<file path="config.mk">
export PLATFORM = ihp-sg13g2
export DESIGN_NAME = uart_rx_param
export DESIGN_NICKNAME = d
export VERILOG_FILES = /design/src/rtl/uart_rx_pkg.sv /design/src/rtl/uart_rx_baud_tick.sv /design/src/rtl/uart_rx_param.sv
export SDC_FILE = /design/constraint.sdc
export NUM_CORES = 1
export LEC_CHECK = 0
export ABC_AREA = 1
export BUFFER_PORTS_ARGS = -buffer_cell sg13g2_buf_4
export CORE_AREA = 20 20 132 135
export CTS_CLUSTER_DIAMETER = 40
export DETAILED_ROUTE_END_ITERATION = 10
export DIE_AREA = 0 0 152 155
export HOLD_SLACK_MARGIN = 0.03
export PLACE_DENSITY = 0.75
export SETUP_SLACK_MARGIN = 0.05
export SYNTH_ARGS = -nofsm -noshare
export SYNTH_HDL_FRONTEND = slang
export SYNTH_HIERARCHICAL = 1
export SYNTH_SLANG_ARGS = --single-unit
export TNS_END_PERCENT = 20
</file>
<file path="constraint.sdc">
create_clock -name clk -period 3.3 [get_ports clk]
set_clock_uncertainty 0.2 [all_clocks]
set_input_delay 0.33 -clock clk [delete_from_list [all_inputs] [get_ports clk]]
set_output_delay 0.33 -clock clk [all_outputs]
set_load 0.01 [all_outputs]
</file>
<file path="src/rtl/uart_rx_pkg.sv">
// rtl/uart_rx_pkg.sv - shared types and constants for the parametrised UART receiver
`timescale 1ns/1ps
package uart_rx_pkg;

  // Runtime parity selection; the unused code 2'b11 also means no parity.
  typedef enum logic [1:0] {
    PAR_NONE = 2'b00,
    PAR_EVEN = 2'b01,
    PAR_ODD  = 2'b10
  } parity_mode_t;

  // Receiver FSM states.
  typedef logic [2:0] state_t;
  localparam state_t IDLE   = 3'd0;
  localparam state_t START  = 3'd1;
  localparam state_t DATA   = 3'd2;
  localparam state_t PARITY = 3'd3;
  localparam state_t STOP   = 3'd4;
  localparam state_t BREAK  = 3'd5;

  // Mid-bit sample position within an oversampled bit.
  function automatic int mid_sample(input int oversample);
    return oversample / 2;
  endfunction

  localparam int OVERSAMPLE_DEFAULT = 16;
  localparam int MID_SAMPLE         = mid_sample(OVERSAMPLE_DEFAULT);

endpackage

</file>
<file path="src/rtl/uart_rx_baud_tick.sv">
// rtl/uart_rx_baud_tick.sv - oversample tick generator with idle-time divisor load
`timescale 1ns/1ps
module uart_rx_baud_tick #(
  parameter int DIV_W = 16
) (
  input  logic             clk,
  input  logic             reset,
  input  logic             load,
  input  logic [DIV_W-1:0] baud_div,
  output logic             tick
);

  logic [DIV_W-1:0] cnt;
  logic [DIV_W-1:0] baud_div_q;

  // Divisor is only taken while the receiver is idle; counter wraps at the divisor.
  always_ff @(posedge clk) begin
    if (reset) begin
      cnt        <= '0;
      baud_div_q <= '0;
    end else begin
      if (load) begin
        baud_div_q <= baud_div;
      end
      if (cnt >= baud_div_q) begin
        cnt <= '0;
      end else begin
        cnt <= cnt + DIV_W'(1);
      end
    end
  end

  assign tick = (cnt == baud_div_q);

endmodule

</file>
<file path="src/rtl/uart_rx_param.sv">
// rtl/uart_rx_param.sv - parametrised UART receiver; optional UART_RX_MAJORITY_EN 2-of-3 vote
`timescale 1ns/1ps
module uart_rx_param
  import uart_rx_pkg::*;
#(
  parameter int DATA_BITS  = 8,
  parameter int OVERSAMPLE = 16,
  parameter int DIV_W      = 16
) (
  input  logic                 clk,
  input  logic                 reset,
  input  logic [DIV_W-1:0]     baud_div,
  input  logic [1:0]           parity_mode,
  input  logic                 stop_bits,
  input  logic                 rx_in,
  output logic [DATA_BITS-1:0] rx_data,
  output logic                 rx_valid,
  input  logic                 rx_ready,
  output logic                 parity_err,
  output logic                 frame_err,
  output logic                 overrun,
  output logic                 busy
);

  localparam int SCNT_W   = $clog2(OVERSAMPLE);
  localparam int MID_TICK = mid_sample(OVERSAMPLE);
  localparam logic [SCNT_W-1:0] LAST_TICK = SCNT_W'(OVERSAMPLE - 1);
  localparam logic [3:0]        LAST_BIT  = 4'(DATA_BITS - 1);

  logic                 sync1, line;
  logic                 tick;
  state_t               state;
  logic [SCNT_W-1:0]    s_cnt;
  logic [3:0]           bit_idx;
  logic                 stop_idx;
  logic [DATA_BITS-1:0] data_sr;
  logic                 par_err_r, frm_err_r;
  logic                 done_q;
  logic [1:0]           parity_mode_q;
  logic                 stop_bits_q;
  logic                 bit_val;
  logic                 at_dec;
  logic                 parity_en;

  // Two-flop synchroniser on the asynchronous serial line, idling high.
  always_ff @(posedge clk) begin
    if (reset) begin
      sync1 <= 1'b1;
      line  <= 1'b1;
    end else begin
      sync1 <= rx_in;
      line  <= sync1;
    end
  end

  uart_rx_baud_tick #(.DIV_W(DIV_W)) u_tick (
    .clk      (clk),
    .reset    (reset),
    .load     (state == IDLE),
    .baud_div (baud_div),
    .tick     (tick)
  );

`ifdef UART_RX_MAJORITY_EN
  localparam logic [SCNT_W-1:0] DEC_TICK = SCNT_W'(MID_TICK + 1);
  logic vote_a, vote_b;

  // Hold the two samples preceding the decision tick for the 2-of-3 vote.
  always_ff @(posedge clk) begin
    if (reset) begin
      vote_a <= 1'b1;
      vote_b <= 1'b1;
    end else if (tick) begin
      if (s_cnt == SCNT_W'(MID_TICK - 1)) vote_a <= line;
      if (s_cnt == SCNT_W'(MID_TICK))     vote_b <= line;
    end
  end

  assign bit_val = (vote_a & vote_b) | (vote_a & line) | (vote_b & line);
`else
  localparam logic [SCNT_W-1:0] DEC_TICK = SCNT_W'(MID_TICK);
  assign bit_val = line;
`endif

  assign at_dec    = (s_cnt == DEC_TICK);
  assign parity_en = (parity_mode_q == PAR_EVEN) || (parity_mode_q == PAR_ODD);
  assign busy      = (state != IDLE);

  // Frame FSM: the sample counter free-runs across bits from the start edge, so
  // every state decides at the same point of its own bit.
  always_ff @(posedge clk) begin
    if (reset) begin
      state         <= IDLE;
      s_cnt         <= '0;
      bit_idx       <= '0;
      stop_idx      <= 1'b0;
      data_sr       <= '0;
      par_err_r     <= 1'b0;
      frm_err_r     <= 1'b0;
      done_q        <= 1'b0;
      parity_mode_q <= 2'b00;
      stop_bits_q   <= 1'b0;
    end else begin
      done_q <= 1'b0;
      if (state == IDLE) begin
        parity_mode_q <= parity_mode;
        stop_bits_q   <= stop_bits;
      end
      if (tick) begin
        if (state != IDLE) begin
          s_cnt <= (s_cnt == LAST_TICK) ? '0 : s_cnt + SCNT_W'(1);
        end
        case (state)
          IDLE: begin
            if (!line) begin
              state     <= START;
              s_cnt     <= '0;
              par_err_r <= 1'b0;
              frm_err_r <= 1'b0;
            end
          end
          START: begin
            if (at_dec) begin
              state   <= bit_val ? IDLE : DATA;
              bit_idx <= '0;
            end
          end
          DATA: begin
            if (at_dec) begin
              data_sr <= {bit_val, data_sr[DATA_BITS-1:1]};
              bit_idx <= bit_idx + 4'd1;
              if (bit_idx == LAST_BIT) begin
                state    <= parity_en ? PARITY : STOP;
                stop_idx <= 1'b0;
              end
            end
          end
          PARITY: begin
            if (at_dec) begin
              par_err_r <= (parity_mode_q == PAR_ODD) ? ~(^data_sr ^ bit_val)
                                                      :  (^data_sr ^ bit_val);
              state     <= STOP;
            end
          end
          STOP: begin
            if (at_dec) begin
              if (!bit_val) frm_err_r <= 1'b1;
              if (stop_bits_q && !stop_idx) begin
                stop_idx <= 1'b1;
              end else begin
                done_q <= 1'b1;
                state  <= bit_val ? IDLE : BREAK;
              end
            end
          end
          BREAK: begin
            if (line) state <= IDLE;
          end
          default: state <= IDLE;
        endcase
      end
    end
  end

  // Output holding register with valid/ready handshake and sticky overrun.
  always_ff @(posedge clk) begin
    if (reset) begin
      rx_valid   <= 1'b0;
      rx_data    <= '0;
      parity_err <= 1'b0;
      frame_err  <= 1'b0;
      overrun    <= 1'b0;
    end else if (done_q && (!rx_valid || rx_ready)) begin
      rx_valid   <= 1'b1;
      rx_data    <= data_sr;
      parity_err <= par_err_r;
      frame_err  <= frm_err_r;
      overrun    <= 1'b0;
    end else if (done_q) begin
      overrun <= 1'b1;
    end else if (rx_valid && rx_ready) begin
      rx_valid <= 1'b0;
      overrun  <= 1'b0;
    end
  end

endmodule

</file>
# ---- After elaboration in Yosys (flattened, before gate mapping)
# Index checks and enable logic that the tools add are counted.
dict set report op_classes {
  bitwise_logic 5
  mux 36
  n_addsub 3
  n_eq_ne 22
  order_cmp 1
  reduce_logical 26
}
# op n
set ops {}
lappend ops {{3-bit two-way mux} 10}
lappend ops {{4-bit two-way mux} 6}
lappend ops {{2-bit != test, second input constant} 10}
lappend ops {{3-bit one-hot mux with 6 select lines} 1}
lappend ops {{16-bit by 1-bit adder with 16-bit output, second input constant} 1}
lappend ops {{16-bit equality test} 1}
lappend ops {{16-bit greater-or-equal comparator} 1}
lappend ops {{1-bit two-way mux} 14}
lappend ops {{2-bit nonzero test} 6}
lappend ops {{9-bit AND reduction} 1}
lappend ops {{4-bit by 1-bit adder with 4-bit output, second input constant} 2}
lappend ops {{4-bit equality test, second input constant} 2}
lappend ops {{4-bit one-hot mux with 2 select lines} 1}
lappend ops {{4-bit AND reduction} 2}
lappend ops {{8-bit XOR reduction} 1}
lappend ops {{3-bit by 2-bit equality test with 1-bit output, second input constant} 2}
lappend ops {{3-bit equality test, second input constant} 2}
lappend ops {{1-bit one-hot mux with 2 select lines} 3}
lappend ops {{6-bit AND reduction} 1}
lappend ops {{5-bit AND reduction} 1}
lappend ops {{4-bit by 3-bit equality test with 1-bit output, second input constant} 1}
lappend ops {{1-bit NOT} 4}
lappend ops {{2-bit OR reduction} 2}
lappend ops {{4-bit OR reduction} 1}
lappend ops {{other kinds (13)} 17}
dict set report totals {
  wordCells 112
  inputBits 23
  regBits 72
  output_inout_bits 13
}

# ---- Logic depth before layout (Yosys ltp)
# Gate-level depths: netlist (run 1).
dict set report logic_depth {
  word_depth 6
  ltp_mapped 15
  depth_no_buf 15
}

# ---- By module
# Netlist (run 1), hierarchy kept.
# mod seq_area_each_um2 instances area_per_inst_um2 cells_each
set by_module_without_submodules {}
lappend by_module_without_submodules {uart_rx_param 1959.6 1 3665.1 232}
lappend by_module_without_submodules {uart_rx_baud_tick 1567.6 1 3004.5 213}

# ---- Worst setup path after synthesis (run 1)
# No wires, ideal clock.
dict set report synth_path {
  path_kind {register to register}
  start {register u_tick.baud_div_q[11]}
  end {register bit_idx[3]}
  setup_slack_ns 1.737
  stages_incl_launch_ff 16
  t_required_ns 2.974
  setup_ns 0.126
  t_arrival_ns 1.236
  period_less_slack_ns 1.563
  n_path_buf 1
  cell_sequence {dfrbpq_1 > inv_1 > nand2_1 > o21ai_1 > nor3_1 > inv_1 > nor3_1 > nand2_1 > nor2_1 > inv_1 > nor2_2 > inv_2 > nor2_2 > buf_8 > nand2_1 > a21oi_1}
}
dict set report synth_between {
  elab_chain_cells 2
}
# item line_no
set synth_rtl {}
lappend synth_rtl {{start, declared} uart_rx_baud_tick.sv:14} ;# logic [DIV_W-1:0] baud_div_q;
lappend synth_rtl {{start signal, assigned} uart_rx_baud_tick.sv:23} ;# baud_div_q <= baud_div;
lappend synth_rtl {{16-bit equality test} uart_rx_baud_tick.sv:33} ;# assign tick = (cnt == baud_div_q);
lappend synth_rtl {{net tick} uart_rx_param.sv:31} ;# logic tick;
lappend synth_rtl {{4-bit AND reduction (no source line)} -}
lappend synth_rtl {{end signal, assigned} uart_rx_param.sv:131} ;# bit_idx <= bit_idx + 4'd1;
lappend synth_rtl {{end, declared} uart_rx_param.sv:34} ;# logic [3:0] bit_idx;
# The timed path passes the listed nets, and every way through them passes these cells.
# A chain may end at the register's enable or synchronous reset.

# ---- Worst setup path after layout (run 1)
dict set report layout_path {
  start {register u_tick.cnt[7]}
  end {register data_sr[6]}
}
dict set report layout_between {
  elab_chain_cells 2
}
# item line_no
set layout_rtl {}
lappend layout_rtl {{start, declared} uart_rx_baud_tick.sv:13} ;# logic [DIV_W-1:0] cnt;
lappend layout_rtl {{start signal, assigned} uart_rx_baud_tick.sv:28} ;# cnt <= cnt + DIV_W'(1);
lappend layout_rtl {{16-bit equality test} uart_rx_baud_tick.sv:33}
lappend layout_rtl {{net tick} uart_rx_param.sv:31}
lappend layout_rtl {{3-bit AND reduction (no source line)} -}
lappend layout_rtl {{end signal, assigned} uart_rx_param.sv:130} ;# data_sr <= {bit_val, data_sr[DATA_BITS-1:1]};
lappend layout_rtl {{end, declared} uart_rx_param.sv:36} ;# logic [DATA_BITS-1:0] data_sr;
# The timed path passes the listed nets, and every way through them passes these cells.

==> tab_implementation.tex, run 1 <==
\begin{tabular}{lr}
\hline
Metric & Value \\
\hline
\multicolumn{2}{l}{\textbf{Pwr}} \\
Cell leakage power & approximately 290 nW \\
Power density over cell area & approximately 220 mW/mm\^{}2 \\
Max IR drop VDD & about 4.4 mV \\
Relative contribution of sequential cells to total power & 0.634 \\
Internal portion of total power & roughly 1.6 mW \\
Clk network pwr share & 0.319 \\
Net switching power of the design & 0.285 mW \\
Combinational share of power & 0.046 \\
Switching part of the total power & 0.150 \\
\multicolumn{2}{l}{\textbf{Die}} \\
Num tapcells & 0 \\
Standard-cell row count & 29 \\
Placeable core region & 0.0123 sq mm \\
Initial cell density of the core & 0.544 \\
Width of the die & around 150 um \\
Die footprint & between 0.02 and 0.025 sq mm \\
Count of pins on the block boundary & 36 \\
Height of the die & 155 um \\
\multicolumn{2}{l}{\textbf{Route}} \\
DRC viols & 0 \\
Number of vias per cell after detailed routing & between 5 and 6 \\
Detail-routed net length per standard cell & 18.1 um \\
Drt first-iter violations & between 200 and 250 \\
Routed vias & 3148 \\
Pre-Repair DR Iteration Count & 4 \\
Total wire length after detailed routing & 10900 um \\
Remaining number of nets flagged by the antenna check after routing & 0 \\
\multicolumn{2}{l}{\textbf{Yosys}} \\
Yosys warning total & 4 \\
Area of the mapped netlist & around 0.0067 sq mm \\
Cells after Synth & between 400 and 500 \\
Yosys top cell area share & 0.529 \\
Top cells by area in the synthesized netlist & sg13g2\_dfrbpq\_1, sg13g2\_a21oi\_1, sg13g2\_o21ai\_1 \\
Avg Cell Area, Syn & roughly 15 sq um \\
Flop and latch count out of synthesis & 72 \\
Largest area contributor in the synthesized netlist & sg13g2\_dfrbpq\_1 \\
Sequential element share of the synthesized area & 0.529 \\
Most used DFF post-synth & sg13g2\_dfrbpq\_1 \\
Netlist cell types & 28 \\
\multicolumn{2}{l}{\textbf{CTS}} \\
CTS tree & built \\
\# H-tree levels & 4 \\
CTS clock-pin slew for the worst setup and hold paths & about 0.030 ns \\
Number of sinks on the clock net & just over 70 \\
Clock latency on the worst-skew pair & 0.33 ns \\
Hold\_buf cts & 21 \\
TritonCTS buffer count & 17 \\
Clock buffer depth & 2 \\
Clk root buf & sg13g2\_buf\_4 \\
Post-CTS resize count & 0 \\
Post-CTS setup buffers & 0 \\
\multicolumn{2}{l}{\textbf{Layout}} \\
Highest-count cells in the layout ignoring fill and taps & sg13g2\_inv\_1, sg13g2\_dfrbpq\_1, sg13g2\_tiehi, sg13g2\_a21oi\_1, sg13g2\_o21ai\_1 \\
Layout cell share with drive strength beyond 1 & 0.120 \\
Number of antenna diodes & 0 \\
Growth of design area from synthesis to finish & 26.8\% \\
Leading cell type in the layout, fill and taps excluded & sg13g2\_inv\_1 \\
Layout Nets & around 620 \\
\multicolumn{2}{l}{\textbf{Global routing}} \\
Maximum number of pins on one net before global-route repair & 17 \\
Total routing usage reported by global routing & 0.0670 \\
Via count of the first global-routing pass & 3140 \\
GR Overflow Total & 0 \\
Number of antenna violations at the first check in global routing & 0 \\
Wire length of the first global-routing pass & approximately 18000 um \\
\multicolumn{2}{l}{\textbf{Timing}} \\
Max Freq & 494 MHz \\
Setup repair after global routing missed its margin & false \\
Transition at the pin with the smallest max-transition slack & 0.256 ns \\
Worst slew margin relative to its limit & 0.898 \\
Pins over their fanout limit & 1 \\
Final Hold Vio Count & 0 \\
Final total negative setup slack & 0 ns \\
Number of setup violations in the final report & 0 \\
Final-layout worst hold slack & 0.0613 ns \\
Final cycle utilization of the critical path & 0.613 \\
Pins Over Slew Limit & 0 \\
Minimum clock period & 2.02 ns \\
\multicolumn{2}{l}{\textbf{Critical path}} \\
Maximum cell stage delay along the critical path & roughly 0.25 ns \\
Cell-by-cell listing of the critical path & inv\_1 > nand2\_1 > nand3\_1 > nor4\_1 > nand2\_1 > nor2\_1 > inv\_1 > nor2\_2 > inv\_2 > nor2\_2 > buf\_1 > buf\_1 > inv\_2 > o21ai\_1 > a21oi\_1 \\
Critical path type & reg2reg \\
Setup crit start kind & flip-flop \\
Capturing element type of the critical path & flip-flop \\
Arrival time at the worst endpoint & between 2 and 2.5 ns \\
Number of buffer and inverter instances along the worst setup path & 6 \\
Master of the slowest instance on the critical path & sg13g2\_nor4\_1 \\
Cell family with most CP delay & simple AND/OR/NAND/NOR gates \\
Crit-path max FO & 7 \\
Critical path data required time & 3.31 ns \\
\multicolumn{2}{l}{\textbf{Status}} \\
Result of the run & complete, but fails checks \\
Failing checks & fanout limit \\
\multicolumn{2}{l}{\textbf{Placement}} \\
IO Port Bufs & 35 \\
DP Wirelength & approximately 8400 um \\
Last weighted congestion value of the routability-driven placer & 0.517 \\
\multicolumn{2}{l}{\textbf{Job}} \\
Number of max-cap violations & 0 \\
\multicolumn{2}{l}{\textbf{Min path}} \\
Class of the most critical hold timing path & in2reg \\
\hline
\end{tabular}
## layer usage
metal   global-route usage  up-vias  wire length, um
Metal5                   0        -                0
Metal4                   0        0              371
Metal3               0.106       83             4780
Metal2               0.171     1317             5740
Metal1                   -     1748                -
## synthesized netlist by cell type (3+ instances only)
cell,number
sg13g2_nor2_1,42
sg13g2_dfrbpq_1,72
sg13g2_o21ai_1,54
sg13g2_xnor2_1,9
sg13g2_buf_1,6
sg13g2_nor2b_1,3
sg13g2_nor3_2,4
sg13g2_nand2_2,5
sg13g2_a22oi_1,5
sg13g2_nor2_2,4
sg13g2_xor2_1,3
sg13g2_nor3_1,23
sg13g2_inv_2,6
sg13g2_buf_4,3
sg13g2_a21oi_1,61
sg13g2_nand3_1,9
sg13g2_nand4_1,3
sg13g2_nand2_1,45
sg13g2_nand2b_1,12
sg13g2_inv_1,65
## cells by family (layout without fill, tap and decap cells)
logic type / after synthesis / in the layout / share of synthesized area
compound gates: 121 / 121 / 0.167
xor+xnor: 12 / 12 / 0.0261
buf+inv: 83 / 169 / 0.0792
flops: 72 / 72 / 0.529
other cells: 2 / 72 / 0.00218
simple gates: 155 / 155 / 0.197
## power by group through the flow
| stage | clock (mW) | combinational, mW | sequential, mW |
|---|---|---|---|
| detailed placement | 0 | 0.0704 | 1.21 |
| global placement | 0 | 0.0690 | 1.21 |
| CTS | 0.622 | 0.0862 | 1.20 |
| global route | 0.655 | 0.0989 | 1.20 |
| finish | 0.605 | 0.0880 | 1.20 |
| floorplan | 0 | 0.0458 | 1.21 |
## per-stage QoR
stage               cells   util  total power [mW]  worst slack [ns]  instance area, sq um
floorplan             515      -              1.26              1.74                  7180
global placement      555  0.627              1.28              1.39                  7680
detailed placement    555  0.627              1.28              1.31                  7680
CTS                   601  0.690              1.91              1.29                  8460
global route          601  0.690              1.95              1.10                  8460
finish                601  0.690              1.89              1.28                  8460
## flip-flops by register name (all words and copies together), names as in the netlist
signal and cells:
u_tick/baud_div_q 16, u_tick/cnt 16, data_sr 8, rx_data 8, bit_idx 4, s_cnt 4
state 3, parity_mode_q 2, bit_val 1, done_q 1, frame_err 1, frm_err_r 1
overrun 1, par_err_r 1, parity_err 1, rx_valid 1, stop_bits_q 1, stop_idx 1
sync1 1
## final cells by class
cell class	count	area [sq um]
Inverter	72	408
Clock buffer	17	392
Tie cell	72	523
Sequential cell	72	3530
Clock inverter	8	43.5
Fill cell	594	3800
Multi-Input combinational cell	288	2600
Timing Repair Buffer	72	967
## final timing paths
check	start	end	slack, ns	depth (start not counted)
worst max register to register	u_tick/cnt[7]	data_sr[6]	1.28	15
worst min-delay path	rx_ready	overrun	0.06	4
worst max-delay path	u_tick/cnt[7]	data_sr[6]	1.28	15
worst min register to register	sync1	bit_val	0.06	1
## worst register-to-register path: stages (launching register included)
cell             delay (ns)
sg13g2_dfrbpq_1        0.19
sg13g2_inv_1           0.08
sg13g2_nand2_1         0.06
sg13g2_nand3_1         0.10
sg13g2_nor4_1          0.25
sg13g2_nand2_1         0.10
sg13g2_nor2_1          0.10
sg13g2_inv_1           0.07
sg13g2_nor2_2          0.08
sg13g2_inv_2           0.05
sg13g2_nor2_2          0.08
sg13g2_buf_1           0.16
sg13g2_buf_1           0.18
sg13g2_inv_2           0.07
sg13g2_o21ai_1         0.09
sg13g2_a21oi_1         0.04
Power figures use the tool's default switching activity.
==> run 2: changes to the inputs <==
--- a/config.mk
+++ b/config.mk
@@ -7,12 +7,12 @@
 export LEC_CHECK = 0
 export ABC_AREA = 1
 export BUFFER_PORTS_ARGS = -buffer_cell sg13g2_buf_4
-export CORE_AREA = 20 20 132 135
+export CORE_AREA = 20 20 134 137
 export CTS_CLUSTER_DIAMETER = 40
 export DETAILED_ROUTE_END_ITERATION = 10
-export DIE_AREA = 0 0 152 155
+export DIE_AREA = 0 0 154 157
 export HOLD_SLACK_MARGIN = 0.03
-export PLACE_DENSITY = 0.75
+export PLACE_DENSITY = 0.76
 export SETUP_SLACK_MARGIN = 0.05
 export SYNTH_ARGS = -nofsm -noshare
 export SYNTH_HDL_FRONTEND = slang
==> constraint.sdc (replaced) <==
create_clock -name clk -period 1.7 [get_ports clk]
set_clock_uncertainty 0.2 [all_clocks]
set_input_delay 0.17 -clock clk [delete_from_list [all_inputs] [get_ports clk]]
set_output_delay 0.17 -clock clk [all_outputs]
set_load 0.01 [all_outputs]
==> tab_implementation.tex, run 2 (synthesized netlist as in run 1, its figures left out) <==
\begin{tabular}{lr}
\hline
Metric & Value \\
\hline
\multicolumn{2}{l}{\textbf{Critical path}} \\
Master of the slowest instance on the critical path & sg13g2\_dfrbpq\_2 \\
Setup crit start kind & flip-flop \\
Cell family with most CP delay & simple AND/OR/NAND/NOR gates \\
Critical path data required time & approximately 1.7 ns \\
Maximum cell stage delay along the critical path & around 0.19 ns \\
Launch instance of the worst register-to-register path & u\_tick/baud\_div\_q[8] \\
Crit-path max FO & 6 \\
Cell-by-cell listing of the critical path & inv\_2 > a22oi\_1 > nand4\_1 > nor3\_2 > nand2\_2 > nor2\_2 > inv\_2 > nor2\_2 > inv\_2 > nor2\_2 > buf\_8 > o21ai\_1 > a21oi\_1 \\
Worst reg2reg path endpoint & data\_sr[4] \\
Capturing element type of the critical path & flip-flop \\
Setup slack of the most critical reg-to-reg path & -0.02 ns \\
Arrival time at the worst endpoint & around 1.7 ns \\
Critical path type & reg2reg \\
Number of buffer and inverter instances along the worst setup path & 4 \\
Number of cells on the worst reg-to-reg path & 13 \\
\multicolumn{2}{l}{\textbf{Layout}} \\
Top flop regs & u\_tick/baud\_div\_q x16, u\_tick/cnt x16 \\
Non-filler instance count after layout & approximately 670 \\
Post-layout utilization of the core & 0.713 \\
Fillers & between 500 and 600 \\
Highest-count cells in the layout ignoring fill and taps & sg13g2\_tiehi, sg13g2\_buf\_1, sg13g2\_dfrbpq\_1, sg13g2\_inv\_1, sg13g2\_a21oi\_1 \\
Cell area after layout & just over 0.009 sq mm \\
Leading cell type in the layout, fill and taps excluded & sg13g2\_tiehi \\
Layout Nets & about 680 \\
Growth of design area from synthesis to finish & 37.8\% \\
Layout cell share with drive strength beyond 1 & 0.183 \\
Number of antenna diodes & 0 \\
\multicolumn{2}{l}{\textbf{Route}} \\
Routed vias & about 3600 \\
Detail-routed net length per standard cell & roughly 19 um \\
Remaining number of nets flagged by the antenna check after routing & 0 \\
Pre-Repair DR Iteration Count & 4 \\
Number of vias per cell after detailed routing & 5.36 \\
Total wire length after detailed routing & $\sim$13000 um \\
Drt first-iter violations & roughly 230 \\
DRC viols & 0 \\
\multicolumn{2}{l}{\textbf{Timing}} \\
Worst slew margin relative to its limit & 0.903 \\
Pins over their fanout limit & 1 \\
Final total negative setup slack & -0.0984 ns \\
Final-layout worst hold slack & between 0.07 and 0.08 ns \\
Setup repair after global routing missed its margin & true \\
Pins Over Slew Limit & 0 \\
Number of setup violations in the final report & 7 \\
Minimum clock period & 1.72 ns \\
Final Hold Vio Count & 0 \\
Post-route worst setup slack & -0.0222 ns \\
Final cycle utilization of the critical path & 1.01 \\
Max Freq & roughly 580 MHz \\
Transition at the pin with the smallest max-transition slack & 0.242 ns \\
\multicolumn{2}{l}{\textbf{Die}} \\
Height of the die & 157 um \\
Initial cell density of the core & 0.517 \\
Num tapcells & 0 \\
Die footprint & around 0.024 sq mm \\
Placeable core region & between 0.01 and 0.015 sq mm \\
Width of the die & roughly 150 um \\
Standard-cell row count & 30 \\
Count of pins on the block boundary & 36 \\
\multicolumn{2}{l}{\textbf{Status}} \\
Failing checks & fanout limit, setup timing \\
Result of the run & complete, but fails checks \\
\multicolumn{2}{l}{\textbf{CTS}} \\
Clock latency on the worst-skew pair & $\sim$0.33 ns \\
\# H-tree levels & 4 \\
Clk root buf & sg13g2\_buf\_4 \\
TritonCTS buffer count & 17 \\
Number of sinks on the clock net & just over 70 \\
Clock buffer depth & 2 \\
CTS clock-pin slew for the worst setup and hold paths & approximately 0.030 ns \\
CTS tree & built \\
\multicolumn{2}{l}{\textbf{Job}} \\
Number of max-cap violations & 0 \\
\multicolumn{2}{l}{\textbf{Pwr}} \\
Cell leakage power & between 200 and 300 nW \\
Power density over cell area & approximately 410 mW/mm\^{}2 \\
Max IR drop VDD & roughly 5.7 mV \\
\multicolumn{2}{l}{\textbf{Global routing}} \\
Maximum number of pins on one net before global-route repair & 17 \\
Number of antenna violations at the first check in global routing & 0 \\
Total routing usage reported by global routing & 0.0726 \\
Via count of the first global-routing pass & approximately 3400 \\
Wire length of the first global-routing pass & slightly above 20000 um \\
GR Overflow Total & 0 \\
\multicolumn{2}{l}{\textbf{Min path}} \\
End point of the most critical hold path & bit\_val \\
Critical hold path startpoint & sync1 \\
Class of the most critical hold timing path & reg2reg \\
Instance count along the most critical hold path & 1 \\
\multicolumn{2}{l}{\textbf{Placement}} \\
IO Port Bufs & 35 \\
Post-placement cell count & approximately 600 \\
Last weighted congestion value of the routability-driven placer & 0.476 \\
Post-place instance area & around 0.0079 sq mm \\
DP Wirelength & 9040 um \\
\hline
\end{tabular}
-- run 2: cell types whose count changed in the layout (fill, tap and decap cells not counted), sizes merged --
cell / previous run / this run
dlygate4sd3: 21 / 23
buf: 68 / 132
-- run 2: per-layer routing --
layer | routed length [um] | up-vias | global-route usage | part of all wire
Metal1 | - | 1888 | - | -
Metal3 | 4430 | 108 | 0.0917 | 0.34
Metal2 | 7780 | 1575 | 0.216 | 0.60
Metal4 | 702 | 4 | 0 | 0.054
Metal5 | 9 | - | 0 | 0.00070
-- run 2: worst max path at each step --
stage	from	end	slack [ns]	cells past startpoint
6_report	u_tick/baud_div_q[8]	data_sr[4]	-0.02	13
5_1_grt	u_tick/baud_div_q[8]	bit_idx[0]	-0.15	13
4_1_cts	u_tick/baud_div_q[14]	data_sr[4]	-0.006	13
3_5_place_dp	u_tick/baud_div_q[11]	data_sr[4]	-0.07	15
3_3_place_gp	u_tick/baud_div_q[11]	stop_idx	-0.009	15
2_1_floorplan	u_tick/baud_div_q[11]	bit_idx[3]	0.14	15
-- run 2: cell type report --
| class | count | area, sq um | area share |
|---|---|---|---|
| sequential | 72 | 3540 | 0.385 |
| multi-input combinational | 288 | 2740 | 0.298 |
| timing repair buffer | 138 | 1530 | 0.166 |
| tie | 72 | 523 | 0.0568 |
| inverter | 72 | 428 | 0.0466 |
| clock buffer | 17 | 392 | 0.0426 |
| clock inverter | 8 | 43.5 | 0.00474 |
-- run 2: metrics by stage --
stage | power [mW] | worst slack (ns)
2_1_floorplan | 2.44 | 0.137
3_3_place_gp | 2.49 | -0.00936
3_5_place_dp | 2.50 | -0.0723
4_1_cts | 3.73 | -0.00623
5_1_grt | 3.84 | -0.152
6_report | 3.72 | -0.0222
-- run 2: report_power, final --
group | internal [mW] | total (mW) | switching (mW)
combinational | 0.100 | 0.203 | 0.102
clock | 0.722 | 1.19 | 0.464
sequential | 2.32 | 2.33 | 0.0133
-- run 2: timing repair --
item                                    in CTS  in global routing
resized for setup                           21                 26
hold endpoints to repair                    27                  0
endpoints found under the setup margin      23                 39
pin swaps                                   19                 14
hold buffers                                23                  0
setup buffers                               19                 16
==> run 3: changes to the inputs <==
--- a/config.mk
+++ b/config.mk
@@ -11,6 +11,7 @@
 export CTS_CLUSTER_DIAMETER = 40
 export DETAILED_ROUTE_END_ITERATION = 10
 export DIE_AREA = 0 0 154 157
+export GPL_ROUTABILITY_DRIVEN = 0
 export HOLD_SLACK_MARGIN = 0.03
 export PLACE_DENSITY = 0.76
 export SETUP_SLACK_MARGIN = 0.05
@@ -18,4 +19,4 @@
 export SYNTH_HDL_FRONTEND = slang
 export SYNTH_HIERARCHICAL = 1
 export SYNTH_SLANG_ARGS = --single-unit
-export TNS_END_PERCENT = 20
+export TNS_END_PERCENT = 5
==> tab_implementation.tex, run 3 (synthesized netlist as in run 1, its figures left out) <==
\begin{tabular}{lr}
\hline
Metric & Value \\
\hline
\multicolumn{2}{l}{\textbf{Critical path}} \\
Setup slack of the most critical reg-to-reg path & -0.02 ns \\
Arrival time at the worst endpoint & 1.73 ns \\
Setup crit start kind & flip-flop \\
Endpoint of the worst setup timing path & data\_sr[4] \\
Critical path type & reg2reg \\
Launch instance of the worst register-to-register path & u\_tick/baud\_div\_q[8] \\
Critical path startpoint & u\_tick/baud\_div\_q[8] \\
Crit-path max FO & 6 \\
Worst reg2reg path endpoint & data\_sr[4] \\
Number of cells on the worst reg-to-reg path & 13 \\
Capturing element type of the critical path & flip-flop \\
Critical path data required time & roughly 1.7 ns \\
\multicolumn{2}{l}{\textbf{Die}} \\
Die footprint & between 0.02 and 0.025 sq mm \\
Count of pins on the block boundary & 36 \\
Num tapcells & 0 \\
Initial cell density of the core & 0.517 \\
Height of the die & roughly 160 um \\
Standard-cell row count & 30 \\
Width of the die & between 150 and 200 um \\
Placeable core region & around 0.013 sq mm \\
\multicolumn{2}{l}{\textbf{Timing}} \\
Minimum clock period & 1.72 ns \\
Post-route worst setup slack & -0.0215 ns \\
Pins Over Slew Limit & 0 \\
Final-layout worst hold slack & about 0.075 ns \\
Number of setup violations in the final report & 6 \\
Transition at the pin with the smallest max-transition slack & $\sim$0.24 ns \\
Final Hold Vio Count & 0 \\
Final cycle utilization of the critical path & 1.01 \\
Pins over their fanout limit & 1 \\
Setup repair after global routing missed its margin & true \\
Worst slew margin relative to its limit & 0.904 \\
Max Freq & between 500 and 600 MHz \\
\multicolumn{2}{l}{\textbf{CTS}} \\
Clk root buf & sg13g2\_buf\_4 \\
CTS clock-pin slew for the worst setup and hold paths & around 0.030 ns \\
Number of sinks on the clock net & a little over 70 \\
Clock latency on the worst-skew pair & around 0.34 ns \\
Clock buffer depth & 2 \\
\# H-tree levels & 4 \\
CTS tree & built \\
TritonCTS buffer count & 17 \\
\multicolumn{2}{l}{\textbf{Route}} \\
Remaining number of nets flagged by the antenna check after routing & 0 \\
Amount of wire on Metal3 after detailed routing & roughly 4300 um \\
DRC viols & 0 \\
Drt first-iter violations & around 180 \\
Number of vias per cell after detailed routing & 5.32 \\
Total wire length after detailed routing & 12700 um \\
Metal4 routed wirelength & between 500 and 600 um \\
Sum of routed wire segments on Metal2 & roughly 7800 um \\
Routed vias & 3471 \\
Detail-routed net length per standard cell & around 19 um \\
Pre-Repair DR Iteration Count & 4 \\
\multicolumn{2}{l}{\textbf{Min path}} \\
Class of the most critical hold timing path & reg2reg \\
Critical hold path startpoint & sync1 \\
\multicolumn{2}{l}{\textbf{Layout}} \\
Top flop regs & u\_tick/baud\_div\_q x16, u\_tick/cnt x16 \\
Number of antenna diodes & 0 \\
Growth of design area from synthesis to finish & 35.9\% \\
Layout cell share with drive strength beyond 1 & 0.181 \\
Highest-count cells in the layout ignoring fill and taps & sg13g2\_tiehi, sg13g2\_dfrbpq\_1, sg13g2\_inv\_1, sg13g2\_buf\_1, sg13g2\_a21oi\_1 \\
Layout Nets & 670 \\
Fillers & slightly above 600 \\
Leading cell type in the layout, fill and taps excluded & sg13g2\_tiehi \\
\multicolumn{2}{l}{\textbf{Global routing}} \\
Via count of the first global-routing pass & roughly 3400 \\
Number of antenna violations at the first check in global routing & 0 \\
Total routing usage reported by global routing & 0.0723 \\
Wire length of the first global-routing pass & 20100 um \\
Maximum number of pins on one net before global-route repair & 17 \\
GR Overflow Total & 0 \\
\multicolumn{2}{l}{\textbf{Status}} \\
Failing checks & fanout limit, setup timing \\
Result of the run & complete, but fails checks \\
\multicolumn{2}{l}{\textbf{Placement}} \\
IO Port Bufs & 35 \\
Pre-CTS setup slack & -0.0723 ns \\
DP Wirelength & 9040 um \\
\multicolumn{2}{l}{\textbf{Pwr}} \\
Cell leakage power & slightly below 300 nW \\
Design Power & 3.72 mW \\
Max IR drop VDD & between 4 and 5 mV \\
Power density over cell area & between 400 and 500 mW/mm\^{}2 \\
\multicolumn{2}{l}{\textbf{Job}} \\
Number of max-cap violations & 0 \\
\hline
\end{tabular}
run 3: cell count changes in the layout (fill, tap and decap cells not counted):
cell            before  now
sg13g2_buf_1        71   59
sg13g2_inv_2        17   19
sg13g2_nor3_2       14   13
sg13g2_buf_2         5    4
sg13g2_nand2_2      10    7
sg13g2_nor3_1       13   14
sg13g2_inv_1        62   60
sg13g2_nand2_1      40   43
sg13g2_buf_4        37   36
run 3: metal layers:
layer	vias up	global-route usage	share of wire
Metal1	1857	-	-
Metal2	1515	0.214	0.61
Metal3	99	0.0920	0.34
Metal4	0	0	0.042
Metal5	-	0	0
run 3: timing repair:
item / CTS / global route
setup endpoints to repair: 23 / 39
gates cloned: 0 / 0
hold endpoints to repair: 27 / 0
pin swaps: 19 / 12
hold buffers: 23 / 0
setup buffers: 18 / 3
gates resized for setup: 21 / 23
run 3: worst min path at each step:
stage                    to  slack (ns)  cells after the start
floorplan           bit_val        0.05                      1
global placement    bit_val        0.06                      1
detailed placement  bit_val        0.07                      1
CTS                 bit_val        0.08                      1
global route        bit_val        0.09                      1
finish              bit_val        0.08                      1
run 3: final cells by class:
class                   instances  area [sq um]  area share
tie cells                      72           523      0.0576
clock inverters                 8          43.5     0.00480
repair buffers                124          1420       0.156
flip-flops and latches         72          3540       0.390
clock buffers                  17           392      0.0432
inverters                      72           432      0.0476
multi-input cells             288          2720       0.300
run 3: critical path, stage by stage (launching register included):
cell	delay (ns)
sg13g2_dfrbpq_2	0.19
sg13g2_inv_2	0.03
sg13g2_a22oi_1	0.14
sg13g2_nand4_1	0.17
sg13g2_nor3_2	0.11
sg13g2_nand2_1	0.08
sg13g2_nor2_2	0.09
sg13g2_inv_2	0.05
sg13g2_nor2_2	0.08
sg13g2_inv_2	0.05
sg13g2_nor2_2	0.13
sg13g2_buf_8	0.12
sg13g2_o21ai_1	0.06
sg13g2_a21oi_1	0.09
run 3: metrics by stage:
stage	std cells	cell area, sq um	util	setup TNS (ns)
floorplan	515	7180	-	0
global placement	584	7910	0.614	-0.0610
detailed placement	584	7910	0.614	-0.415
CTS	650	8960	0.695	-0.00623
global route	653	9070	0.703	-2.59
finish	653	9070	0.703	-0.0528
run 3: where the power goes:
part | switching, mW | internal (mW)
sequential | 0.0133 | 2.32
combinational | 0.0996 | 0.0957
clock | 0.465 | 0.723
